$ cat src/rtl/network_interface_pkg.sv
// Shared NoC packet definitions for the tile network interface.
// The packet is a 16-bit word: payload over source and destination coordinates.
package pa_noc;

  localparam int PACKET_WIDTH  = 16;
  localparam int PAYLOAD_WIDTH = PACKET_WIDTH - 8;
  localparam int PKT_COORD_W   = 2;

  localparam int DEST_COL_LSB = 0;
  localparam int DEST_ROW_LSB = 2;
  localparam int SRC_COL_LSB  = 4;
  localparam int SRC_ROW_LSB  = 6;
  localparam int PAYLOAD_LSB  = 8;

  typedef struct packed {
    logic [PAYLOAD_WIDTH-1:0] payload;
    logic [PKT_COORD_W-1:0]   srcRow;
    logic [PKT_COORD_W-1:0]   srcCol;
    logic [PKT_COORD_W-1:0]   destRow;
    logic [PKT_COORD_W-1:0]   destCol;
  } noc_packet_t;

  typedef enum logic {
    TX_EMPTY = 1'b0,
    TX_HOLD  = 1'b1
  } tx_state_e;

  function automatic logic [PACKET_WIDTH-1:0] build_packet(
    input logic [PAYLOAD_WIDTH-1:0] payload,
    input logic [PKT_COORD_W-1:0]   src_row,
    input logic [PKT_COORD_W-1:0]   src_col,
    input logic [PKT_COORD_W-1:0]   dest_row,
    input logic [PKT_COORD_W-1:0]   dest_col
  );
    logic [PACKET_WIDTH-1:0] pkt;
    pkt = '0;
    pkt[PAYLOAD_LSB  +: PAYLOAD_WIDTH] = payload;
    pkt[SRC_ROW_LSB  +: PKT_COORD_W]   = src_row;
    pkt[SRC_COL_LSB  +: PKT_COORD_W]   = src_col;
    pkt[DEST_ROW_LSB +: PKT_COORD_W]   = dest_row;
    pkt[DEST_COL_LSB +: PKT_COORD_W]   = dest_col;
    return pkt;
  endfunction

endpackage

$ cat src/rtl/network_interface_fifo.sv
// First-word-fall-through FIFO used as the NI receive buffer.
// Carries no occupancy flags; the owner tracks fill level and gates wr/rd.
module synchronousFifo #(
  parameter int DATA_W = 16,
  parameter int ADDR_W = 2
) (
  input  logic              clk_i,
  input  logic              rst_ni,
  input  logic              wr_en_i,
  input  logic [DATA_W-1:0] wr_data_i,
  input  logic              rd_en_i,
  output logic [DATA_W-1:0] rd_data_o
);

  logic [DATA_W-1:0] mem_q [2**ADDR_W];
  logic [ADDR_W-1:0] wr_ptr_q;
  logic [ADDR_W-1:0] rd_ptr_q;

  always_ff @(posedge clk_i or negedge rst_ni) begin
    if (!rst_ni) begin
      wr_ptr_q <= '0;
      rd_ptr_q <= '0;
    end else begin
      if (wr_en_i) wr_ptr_q <= wr_ptr_q + 1'b1;
      if (rd_en_i) rd_ptr_q <= rd_ptr_q + 1'b1;
    end
  end

  // Storage is not reset; the owner never presents a slot it has not written.
  always_ff @(posedge clk_i) begin
    if (wr_en_i) mem_q[wr_ptr_q] <= wr_data_i;
  end

  assign rd_data_o = mem_q[rd_ptr_q];

endmodule

$ cat src/rtl/network_interface.sv
// Tile-side NoC endpoint: TX holding register into the router NI FIFO, RX buffer out to the core.
// Define NI_RX_DEST_CHECK_EN to drop (and flag) ejected packets addressed to another tile.
module network_interface
  import pa_noc::*;
#(
  parameter int GRID_WIDTH = 4,
  parameter int RX_ADDR_W  = 2,
  parameter int ROUTER_ROW = 0,
  parameter int ROUTER_COL = 0,
  localparam int COORD_W   = $clog2(GRID_WIDTH)
) (
  input  logic                     i_clk,
  input  logic                     i_arst_n,
  input  logic                     i_txValid,
  output logic                     o_txReady,
  input  logic [COORD_W-1:0]       i_txDestRow,
  input  logic [COORD_W-1:0]       i_txDestCol,
  input  logic [PAYLOAD_WIDTH-1:0] i_txPayload,
  output logic [PACKET_WIDTH-1:0]  o_router,
  output logic                     o_routerValid,
  input  logic                     i_routerReady,
  input  logic [PACKET_WIDTH-1:0]  i_router,
  input  logic                     i_routerValid,
  output logic                     o_routerReady,
  output logic                     o_rxValid,
  input  logic                     i_rxReady,
  output logic [PAYLOAD_WIDTH-1:0] o_rxPayload,
  output logic [COORD_W-1:0]       o_rxSrcRow,
  output logic [COORD_W-1:0]       o_rxSrcCol,
  output logic                     o_rxOverflow,
  output logic                     o_rxMisroute
);

  // TX state | meaning
  // EMPTY    | no packet held, core may hand one over
  // HOLD     | packet held, sent on the first cycle the router is ready
  localparam logic [PKT_COORD_W-1:0] MY_ROW = PKT_COORD_W'(ROUTER_ROW);
  localparam logic [PKT_COORD_W-1:0] MY_COL = PKT_COORD_W'(ROUTER_COL);
  localparam logic [RX_ADDR_W:0]     DEPTH_CNT = {1'b1, {RX_ADDR_W{1'b0}}};

  tx_state_e               tx_state_q;
  logic [PACKET_WIDTH-1:0] tx_pkt_q;
  logic [PACKET_WIDTH-1:0] tx_pkt_d;
  logic                    tx_send;

  assign tx_send  = (tx_state_q == TX_HOLD) && i_routerReady;
  assign tx_pkt_d = build_packet(i_txPayload, MY_ROW, MY_COL, i_txDestRow, i_txDestCol);

  always_ff @(posedge i_clk or negedge i_arst_n) begin
    if (!i_arst_n) begin
      tx_state_q <= TX_EMPTY;
      tx_pkt_q   <= '0;
    end else begin
      case (tx_state_q)
        TX_EMPTY: begin
          if (i_txValid) begin
            tx_pkt_q   <= tx_pkt_d;
            tx_state_q <= TX_HOLD;
          end
        end
        TX_HOLD: begin
          if (tx_send) begin
            if (i_txValid) tx_pkt_q   <= tx_pkt_d;
            else           tx_state_q <= TX_EMPTY;
          end
        end
        default: tx_state_q <= TX_EMPTY;
      endcase
    end
  end

  // The router FIFO writes on valid alone, so valid is qualified by its ready.
  assign o_txReady     = (tx_state_q == TX_EMPTY) || tx_send;
  assign o_routerValid = tx_send;
  assign o_router      = tx_send ? tx_pkt_q : '0;

  logic [RX_ADDR_W:0]      rx_count_q;
  logic [RX_ADDR_W:0]      rx_count_d;
  logic [RX_ADDR_W:0]      rx_inflight;
  logic                    rx_overflow_q;
  logic                    rx_misroute;
  logic                    rx_push_req;
  logic                    rx_push;
  logic                    rx_pop;
  logic                    rx_full;
  logic [PACKET_WIDTH-1:0] rx_head_raw;
  noc_packet_t             rx_head;
  logic                    unused_head_dest;

`ifdef NI_RX_DEST_CHECK_EN
  noc_packet_t rx_in;
  logic        rx_misroute_q;

  assign rx_in       = noc_packet_t'(i_router);
  assign rx_misroute = i_routerValid && ((rx_in.destRow != MY_ROW) || (rx_in.destCol != MY_COL));

  always_ff @(posedge i_clk or negedge i_arst_n) begin
    if (!i_arst_n) rx_misroute_q <= 1'b0;
    else if (rx_misroute) rx_misroute_q <= 1'b1;
  end

  assign o_rxMisroute = rx_misroute_q;
`else
  assign rx_misroute  = 1'b0;
  assign o_rxMisroute = 1'b0;
`endif

  assign rx_push_req = i_routerValid && !rx_misroute;
  assign o_rxValid   = (rx_count_q != '0);
  assign rx_pop      = o_rxValid && i_rxReady;
  assign rx_full     = (rx_count_q == DEPTH_CNT);
  // A pop frees the head slot in the same cycle, so a full buffer can still take a push.
  assign rx_push     = rx_push_req && (!rx_full || rx_pop);

  // Counts a strobe already on the wire, since the router saw ready one cycle earlier.
  assign rx_inflight   = rx_count_q + {{RX_ADDR_W{1'b0}}, i_routerValid};
  assign o_routerReady = (rx_inflight < DEPTH_CNT);

  always_comb begin
    rx_count_d = rx_count_q;
    case ({rx_push, rx_pop})
      2'b10:   rx_count_d = rx_count_q + 1'b1;
      2'b01:   rx_count_d = rx_count_q - 1'b1;
      default: rx_count_d = rx_count_q;
    endcase
  end

  always_ff @(posedge i_clk or negedge i_arst_n) begin
    if (!i_arst_n) begin
      rx_count_q    <= '0;
      rx_overflow_q <= 1'b0;
    end else begin
      rx_count_q <= rx_count_d;
      if (rx_push_req && rx_full && !rx_pop) rx_overflow_q <= 1'b1;
    end
  end

  assign o_rxOverflow = rx_overflow_q;

  synchronousFifo #(
    .DATA_W (PACKET_WIDTH),
    .ADDR_W (RX_ADDR_W)
  ) u_rx_fifo (
    .clk_i     (i_clk),
    .rst_ni    (i_arst_n),
    .wr_en_i   (rx_push),
    .wr_data_i (i_router),
    .rd_en_i   (rx_pop),
    .rd_data_o (rx_head_raw)
  );

  assign rx_head          = noc_packet_t'(rx_head_raw);
  assign unused_head_dest = ^{rx_head.destRow, rx_head.destCol};

  assign o_rxPayload = o_rxValid ? rx_head.payload : '0;
  assign o_rxSrcRow  = o_rxValid ? rx_head.srcRow  : '0;
  assign o_rxSrcCol  = o_rxValid ? rx_head.srcCol  : '0;

endmodule

$ cat config.mk
export PLATFORM = ihp-sg13g2
export DESIGN_NAME = network_interface
export DESIGN_NICKNAME = d
export VERILOG_FILES = /design/src/rtl/network_interface_pkg.sv /design/src/rtl/network_interface_fifo.sv /design/src/rtl/network_interface.sv
export SDC_FILE = /design/constraint.sdc
export NUM_CORES = 1
export LEC_CHECK = 0
export BUFFER_PORTS_ARGS = -buffer_cell sg13g2_buf_1
export CAP_MARGIN = 10
export CORE_ASPECT_RATIO = 1.1
export CORE_MARGIN = 35
export CORE_UTILIZATION = 50
export CTS_CLUSTER_SIZE = 7
export DETAILED_ROUTE_END_ITERATION = 8
export PLACE_DENSITY = 0.79
export SYNTH_ARGS = -nofsm -noshare
export SYNTH_HDL_FRONTEND = slang
export SYNTH_SLANG_ARGS = --single-unit
$ cat constraint.sdc
create_clock -name i_clk -period 2.8 [get_ports i_clk]
set_input_delay 0.56 -clock i_clk [delete_from_list [all_inputs] [get_ports i_clk]]
set_output_delay 0.56 -clock i_clk [all_outputs]
set_load 0.005 [all_outputs]
Word level (Yosys, flattened, before mapping) --
Memories as Yosys holds them, arrays and structs flattened. Cells that the tools add are included.
Word-level totals: bits in registers 25, bits in latches 0, bits in writable memories 64, memory bits (read-only) 0, input bits 34, output and inout port bits 34, logic and storage cells 42, memories 1
Memories:
- u_rx_fifo.mem_q | words 4, width 16, read ports 1, clocked after Yosys merged registers in 0, write ports 1, line network_interface_fifo.sv:15 | logic [DATA_W-1:0] mem_q [2**ADDR_W];
Cells by class: add/sub/neg operators 5, multiply operators 0, div/mod/pow operators 0, $lt $le $gt $ge 1, equality and inequality tests 4, shift-type cells 0, mux-type cells 13, bitwise operators 1, reduce and logical (&&, ||, !) cells 11
Operator list (count):
- $mux W16 | 3
- $pmux W16 S2 | 1
- $mux W8 | 1
- $pmux W3 S2 | 1
- $logic_and A1 B1 Y1 | 5
- $add A2 B1 Y2 const B | 2
- $mux W1 | 4
- $mux W2 | 2
- $add A3 B1 Y3 | 1
- $add A3 B1 Y3 const B | 1
- $eq A3 B3 Y1 const B | 1
- $lt A3 B3 Y1 const B | 1
- $reduce_bool A3 Y1 | 1
- $sub A3 B1 Y3 const B | 1
- $eq A2 B1 Y1 const B | 1
- $eq A2 B2 Y1 const B | 1
- $logic_not A1 Y1 | 2
- $logic_or A1 B1 Y1 | 2
- $ne A2 B1 Y1 const B | 1
- $pmux W1 S2 | 1
- $reduce_bool A2 Y1 | 1
- $not A1 Y1 | 1

Depth between registers and ports, before layout --
Gate-level depths: netlist (run 1).
word-level depth 6, gate-level depth with buffers 6, depth with buffers taken out 4

Hierarchy --
From an unflattened synthesis (run 1), not the netlist that was laid out.
Second synthesis, totals: cells, all modules 266, area, all modules 7130.6 µm²
Modules (own cells, without submodules):
- synchronousFifo | instances 1, cells each 170, area each 5392.4 µm², sequential area each 3331.2 µm²
- network_interface | instances 1, cells each 96, area each 1738.2 µm², sequential area each 832.8 µm²

Least setup slack after synthesis (run 1) --
Ideal clock, no wire load.
path kind input -> output, start input port i_routerValid, end output port o_routerReady, data arrival time 954 ps, data required time 2240 ps, path slack 1286 ps, stages 3, buffers on the path 1, cells stage by stage buf_1 > nand3_1 > xor2_1
On the way: cells in the longest elaborated chain, start to end 2
RTL lines:
- start: declaration | line network_interface.sv:23 | input logic i_routerValid,
- $add A3 B1 Y3 | line network_interface.sv:116 | assign rx_inflight = rx_count_q + {{RX_ADDR_W{1'b0}}, i_routerValid};
- $lt A3 B3 Y1 | line network_interface.sv:117 | assign o_routerReady = (rx_inflight < DEPTH_CNT);
- end: declaration | line network_interface.sv:24 | output logic o_routerReady,
Every way passes these cells.

Worst setup path after layout (run 1) --
start register u_rx_fifo.rd_ptr_q[0], end output port o_rxPayload[6]
On the way: cells in the longest elaborated chain, start to end 2
RTL lines:
- start: declaration | line network_interface_fifo.sv:17 | logic [ADDR_W-1:0] rd_ptr_q;
- start signal: assignment | line network_interface_fifo.sv:25 | if (rd_en_i) rd_ptr_q <= rd_ptr_q + 1'b1;
- $mem_v2 Z4 W16
- $mux W8 | line network_interface.sv:155 | assign o_rxPayload = o_rxValid ? rx_head.payload : '0;
- end: declaration | line network_interface.sv:27 | output logic [PAYLOAD_WIDTH-1:0] o_rxPayload,
Every way passes these cells.

==> results of run 1 <==
-- power by group through the flow --
stage	clock [mW]	sequential, mW	combinational, mW
after floorplan	0	2.03	0.852
after global placement	0	2.10	1.02
after detailed placement	0	2.12	1.05
after CTS	0.726	2.11	1.05
after global routing	0.769	2.14	1.12
final	0.714	2.10	1.01
-- final timing paths --
path	cells past startpoint	endpoint	slack, ns
max in group asynchronous	2	u_rx_fifo.wr_ptr_q[0]$_DFFE_PN0P_	1.98
setup / recovery	4	o_rxPayload[6]	0.78
hold / removal	1	o_rxOverflow$_DFFE_PN0P_	0.28
setup reg to reg	6	u_rx_fifo.mem_q[1][12]$_DFFE_PP_	1.40
min in group asynchronous	1	tx_pkt_q[8]$_DFFE_PN0P_	0.52
hold reg to reg	1	o_rxOverflow$_DFFE_PN0P_	0.28
-- through the flow --
stage / utilization (%) / cells / cell area, sq um / power (mW)
2_1_floorplan: - / 283 / 6260 / 2.88
5_1_grt: 61.7 / 365 / 6990 / 4.03
4_1_cts: 61.7 / 365 / 6990 / 3.89
3_3_place_gp: 57.8 / 337 / 6530 / 3.13
3_5_place_dp: 57.8 / 337 / 6530 / 3.17
6_report: 61.7 / 365 / 6990 / 3.83
-- layout make-up --
type | instances | area, sq um
Timing Repair Buffer | 72 | 524
Clock inverter | 11 | 59.9
Fill cell | 537 | 4330
Multi-Input combinational cell | 141 | 2230
Clock buffer | 17 | 392
Tie cell | 53 | 385
Inverter | 2 | 10.9
Sequential cell | 69 | 3380
-- metal layers --
layer   GRT usage (%)  up-vias  wire (microns)
Metal1              -     1083               -
Metal3           7.20       18            4550
Metal5              0        -               0
Metal2           11.6      915            5920
Metal4              0        0              76
-- critical path, delay by kind of cell (launching register included) --
kind	cells	cell delay [ns]
buffers and inverters	2	0.39
flip-flops	1	0.38
multiplexers	1	0.28
AND/OR/NAND/NOR	1	0.07
-- registers in the layout (all words and copies together) (netlist names) --
register,flops
o_rxOverflow,1
rx_count_q,3
tx_pkt_q,12
tx_state_q,1
u_rx_fifo.mem_q,48
u_rx_fifo.rd_ptr_q,2
u_rx_fifo.wr_ptr_q,2
-- cells in the final DEF (no fill, tap or decap) --
cell type  instances
nand3_1            5
a21oi_2            1
buf_2              1
nor2b_1           16
xnor2_1            3
buf_1             71
nor2_1             3
a221oi_1           1
a22oi_1            1
nand2_1            6
mux2_1            59
xor2_1             3
mux4_1            12
buf_8             16
nor2b_2            2
and2_2             1
tiehi             48
dfrbpq_1          69
and2_1            13
and4_2             1
inv_1             13
tielo              5
buf_4              1
nand2b_1           4
nor3_1             2
nor2_2             1
mux2_2             2
nand2_2            1
a21oi_1            3
o21ai_1            1
-- logic make-up (layout without fill, tap and decap cells) --
family	after synthesis	after routing
AO/OA/AOI/OAI	7	7
other	2	53
XOR/XNOR	6	6
buffers and inverters	20	102
multiplexers	73	73
flip-flops	69	69
AND/OR/NAND/NOR	55	55
==> flow_metrics.py, run 1 <==
metrics = {
    "setup_path": {
        "cp-start-kind": "flip-flop",
        "crit_chain": "buf_2 > mux4_1 > nor2b_1 > buf_1",
        "crit_fanout": 8,
        "worst_ep_required_time_ns": 2.24,
        "startpoint": "u_rx_fifo.rd_ptr_q[0]$_DFFE_PN0P_",
        "slowest_stage": "dfrbpq_1",
        "cp-end-kind": "primary output",
        "arrival_ns": 1.46,
        "critical_path.max_stage_delay_ns": 0.38,
        "path_class": "flip-flop to primary output",
        "rr_startpoint": "rx_count_q[1]$_DFFE_PN0P_",
    },
    "sta": {
        "rsz0062_at_grt": "false",
        "min_period_ns": 2.02,
        "post-route-period-util_pct": 72.2,
        "drv_fanout": 1,
        "tns_ns": 0,
        "hold_viol": 0,
        "worstMarginPinSlew_ns": 0.400,
        "whs_ns": 0.282,
        "skew_ns": 0.00211,
        "slew_viol_final": 0,
        "max_freq_ghz": 0.495,
        "setup_viol": 0,
        "max_slew_margin_pct": 84.1,
        "finalWorstSetupSlack_ns": 0.779,
    },
    "logic_synthesis": {
        "synth-xor-area-share_pct": 1.48,
        "ys.flop_type": "dfrbpq_1",
        "syn_inst": 232,
        "yosysMostFrequentCell": "dfrbpq_1",
        "syn-mean-instance-area_sq_um": 25.4,
        "yosysSeqAreaShare_pct": 57.4,
        "synth.cell_area_sq_um": 5890,
        "yosys-top-cells-count": "69 x dfrbpq_1, 59 x mux2_1, 16 x nor2b_1",
        "synth-compound-area-share_pct": 1.29,
        "yosysTopAreaCell": "dfrbpq_1",
        "synth_mux_area_share_pct": 26.6,
        "synth.distinct_cells": 29,
        "yosys.area.top_type_share_pct": 57.4,
        "synth-seq-cells": 69,
        "ys_warn_count": 1,
        "synthTopCellsByArea": "dfrbpq_1 57%, mux2_1 18%, mux4_1 7.8%",
        "synth_comb_area_leader": "multiplexers",
        "synthSimpleGateAreaFrac_pct": 8.54,
    },
    "clock_network": {
        "cts_buffers": 17,
        "htree_num_levels": 4,
        "cts_setup_buffers": 0,
        "cts.sinks": 69,
        "path_clk_slew_ns": 0.03,
        "insertion_delay_ns": 0.33,
        "post_cts_resized": 0,
        "ctsHoldBuffers": 0,
        "root_buffer": "buf_4",
        "cts_max_path_buffers": 2,
        "cts_tree": "done",
    },
    "floorplanning": {
        "fp.dieW_microns": 173,
        "start_util_pct": 52.0,
        "die_y_microns": 184,
        "coreArea_sq_um": 11300,
        "io_pins": 68,
        "rows": 29,
        "nWellTaps": 0,
        "design.die.area_sq_um": 31900,
    },
    "power_and_ir_drop": {
        "p_clk_share_pct": 18.6,
        "p_leak_nw": 318,
        "internal-power_mw": 3.01,
        "ir_worst_vdd_mv": 3.12,
        "p_comb_share_pct": 26.4,
        "p_sw_uw": 820,
        "p_seq_share_pct": 54.9,
        "swShare_pct": 21.4,
        "powerDensity_nw_per_um2": 548,
    },
    "job": {
        "cap_violations": 0,
    },
    "status": {
        "status": "finished, violations left",
        "violations": "fanout limit",
    },
    "routing": {
        "drt_iter0_markers": 69,
        "vias": 2016,
        "wire_per_inst_microns": 28.9,
        "ant_nets": 0,
        "wl_microns": 10500,
        "drc": 0,
        "drt-vias-per-instance": 5.52,
        "dr.pass1.iters": 4,
    },
    "grt": {
        "gr-total-overflow": 0,
        "grt_first_pass_wirelength_microns": 15800,
        "grt_util_all_layers_pct": 4.57,
        "antenna_found_initial": 0,
        "grt_max_degree": 17,
        "grt_pass1_vias": 2204,
    },
    "placed_design": {
        "dpl.hpwl_microns": 8320,
        "dp_slack_ns": 0.992,
        "io_buffers": 58,
        "place_congestion": 0.527,
    },
    "final_layout": {
        "fin_nets": 390,
        "drive_above_1_share_pct": 7.40,
        "area_growth_pct": 18.6,
        "num_antenna_cells": 0,
    },
    "hold_path": {
        "hp-start": "o_rxOverflow$_DFFE_PN0P_",
        "hold_class": "flip-flop to flip-flop",
    },
}
(Power assumes the default switching activity.)
==> run 2: changes to the inputs <==
==> constraint.sdc (replaced) <==
create_clock -name i_clk -period 1.9 [get_ports i_clk]
set_input_delay 0.38 -clock i_clk [delete_from_list [all_inputs] [get_ports i_clk]]
set_output_delay 0.38 -clock i_clk [all_outputs]
set_load 0.005 [all_outputs]
==> run 2 against run 1 <==
Effect of this change: the run still ends with fanout limit unresolved; die area unchanged; sequential share of layout area decreased by 0.18 points; combinational power up 50%; total power up 48%; non-clock buffer count increased by 2; critical endpoint is now o_rxSrcCol[1].
==> flow_metrics.py, run 2 (synthesis gave the netlist of run 1 again) <==
metrics = {
    "status": {
        "status": "finished, violations left",
        "violations": "fanout limit",
    },
    "final_layout": {
        "area_growth_pct": 19.1,
        "fin_nets": 392,
        "largestRegisters": "u_rx_fifo.mem_q (48), tx_pkt_q (12), rx_count_q (3)",
        "final_common_cell": "buf_1",
        "most-common-layout-cells": "70 x buf_1, 69 x dfrbpq_1, 59 x mux2_1",
        "drive_above_1_share_pct": 8.17,
        "num_antenna_cells": 0,
        "top_register": "u_rx_fifo.mem_q",
        "largest_reg_flops": 48,
    },
    "power_and_ir_drop": {
        "p_leak_nw": 315,
        "ir_worst_vdd_mv": 5.83,
        "powerDensity_nw_per_um2": 808,
    },
    "sta": {
        "drv_fanout": 1,
        "post-route-period-util_pct": 94.7,
        "skew_ns": 0.00342,
        "max_freq_ghz": 0.556,
        "whs_ns": 0.219,
        "hold_viol": 0,
        "worstMarginPinSlew_ns": 0.333,
        "max_slew_margin_pct": 86.7,
        "tns_ns": 0,
        "rsz0062_at_grt": "false",
        "min_period_ns": 1.80,
        "setup_viol": 0,
        "slew_viol_final": 0,
    },
    "grt": {
        "gr-total-overflow": 0,
        "antenna_found_initial": 0,
        "grt_util_all_layers_pct": 4.56,
        "grt_pass1_vias": 2161,
        "grt_first_pass_wirelength_microns": 15800,
        "globalRoute.busiestLayer": "Metal2",
        "grt_use_metal3_pct": 7.18,
        "grt_max_degree": 17,
        "grtUsagemetal2_pct": 11.6,
        "grt_util_metal4_pct": 0,
    },
    "clock_network": {
        "insertion_delay_ns": 0.33,
        "path_clk_slew_ns": 0.03,
        "cts_buffers": 17,
        "post_cts_resized": 0,
        "htree_num_levels": 4,
        "cts.sinks": 69,
        "ctsHoldBuffers": 0,
        "root_buffer": "buf_4",
        "cts_max_path_buffers": 2,
        "cts_tree": "done",
        "cts_setup_buffers": 0,
    },
    "floorplanning": {
        "design.die.area_sq_um": 31900,
        "rows": 29,
        "start_util_pct": 52.0,
        "coreArea_sq_um": 11300,
        "fp.dieW_microns": 173,
        "nWellTaps": 0,
        "io_pins": 68,
        "die_y_microns": 184,
    },
    "setup_path": {
        "rr_startpoint": "rx_count_q[1]$_DFFE_PN0P_",
        "ff2ff_path_depth": 6,
        "crit_fanout": 8,
        "timing.reg2reg.setup_slack_ns": 0.59,
        "path_class": "flip-flop to primary output",
        "cp-end-kind": "primary output",
        "arrival_ns": 1.42,
        "reg2reg_to": "u_rx_fifo.mem_q[1][4]$_DFFE_PP_",
        "cp-start-kind": "flip-flop",
        "worst_ep_required_time_ns": 1.52,
    },
    "hold_path": {
        "hp-start": "i_txValid",
        "hold_end": "tx_state_q$_DFF_PN0_",
        "whs_path_depth": 2,
        "hold_class": "primary input to flip-flop",
    },
    "routing": {
        "wl_microns": 10700,
        "drc": 0,
        "drt_iter0_markers": 71,
        "vias": 1991,
        "ant_nets": 0,
        "wire_per_inst_microns": 29.2,
        "dr.pass1.iters": 4,
        "drt-vias-per-instance": 5.43,
    },
    "placed_design": {
        "io_buffers": 58,
        "place_congestion": 0.528,
        "dpl.hpwl_microns": 8590,
    },
    "job": {
        "cap_violations": 0,
    },
}
-- run 2: worst max-delay path: stages, from the launching register on --
cell and delay, ns:
dfrbpq_1 0.39, buf_4 0.27, mux4_1 0.25, nor2b_1 0.07, buf_1 0.10
-- run 2: metrics by stage --
| stage | cells | power (mW) | cell area [sq um] | util (%) | setup WS, ns |
|---|---|---|---|---|---|
| finish | 367 | 5.66 | 7010 | 62.0 | 0.101 |
| global route | 367 | 5.94 | 7010 | 62.0 | 0.00993 |
| CTS | 367 | 5.74 | 7010 | 62.0 | 0.0646 |
| detailed placement | 339 | 4.68 | 6560 | 58.0 | 0.382 |
| global placement | 339 | 4.62 | 6560 | 58.0 | 0.406 |
| floorplan | 283 | 4.25 | 6260 | - | 0.746 |
-- run 2: per-layer routing --
layer,vias up,wire length (microns)
Metal1,1089,-
Metal2,879,6130
Metal3,23,4510
Metal4,0,69
Metal5,-,0
-- run 2: area by class of cell --
cell class              count  area (sq um)
clock buffers              17           392
clock inverters            11          59.9
fillers                   560          4300
inverters                   2          10.9
multi-input cells         141          2230
flip-flops and latches     69          3380
tie cells                  53           385
repair buffers             74           550
-- run 2: power by group --
part	total [mW]	internal, mW	switching (mW)
registers	3.10	2.82	0.280
clock network	1.05	0.651	0.399
logic	1.52	0.975	0.540
total	5.66	4.45	1.22
-- run 2: worst max path at each step --
stage,cells after the start,startpoint,slack [ns],to
2_1_floorplan,3,i_routerValid,0.75,o_routerReady
3_3_place_gp,6,i_routerValid,0.41,u_rx_fifo.mem_q[1][15]$_DFFE_PP_
3_5_place_dp,6,i_routerValid,0.38,u_rx_fifo.mem_q[1][4]$_DFFE_PP_
4_1_cts,4,u_rx_fifo.rd_ptr_q[0]$_DFFE_PN0P_,0.06,o_rxSrcCol[1]
5_1_grt,4,u_rx_fifo.rd_ptr_q[0]$_DFFE_PN0P_,0.01,o_rxSrcCol[0]
6_report,4,u_rx_fifo.rd_ptr_q[0]$_DFFE_PN0P_,0.10,o_rxSrcCol[1]
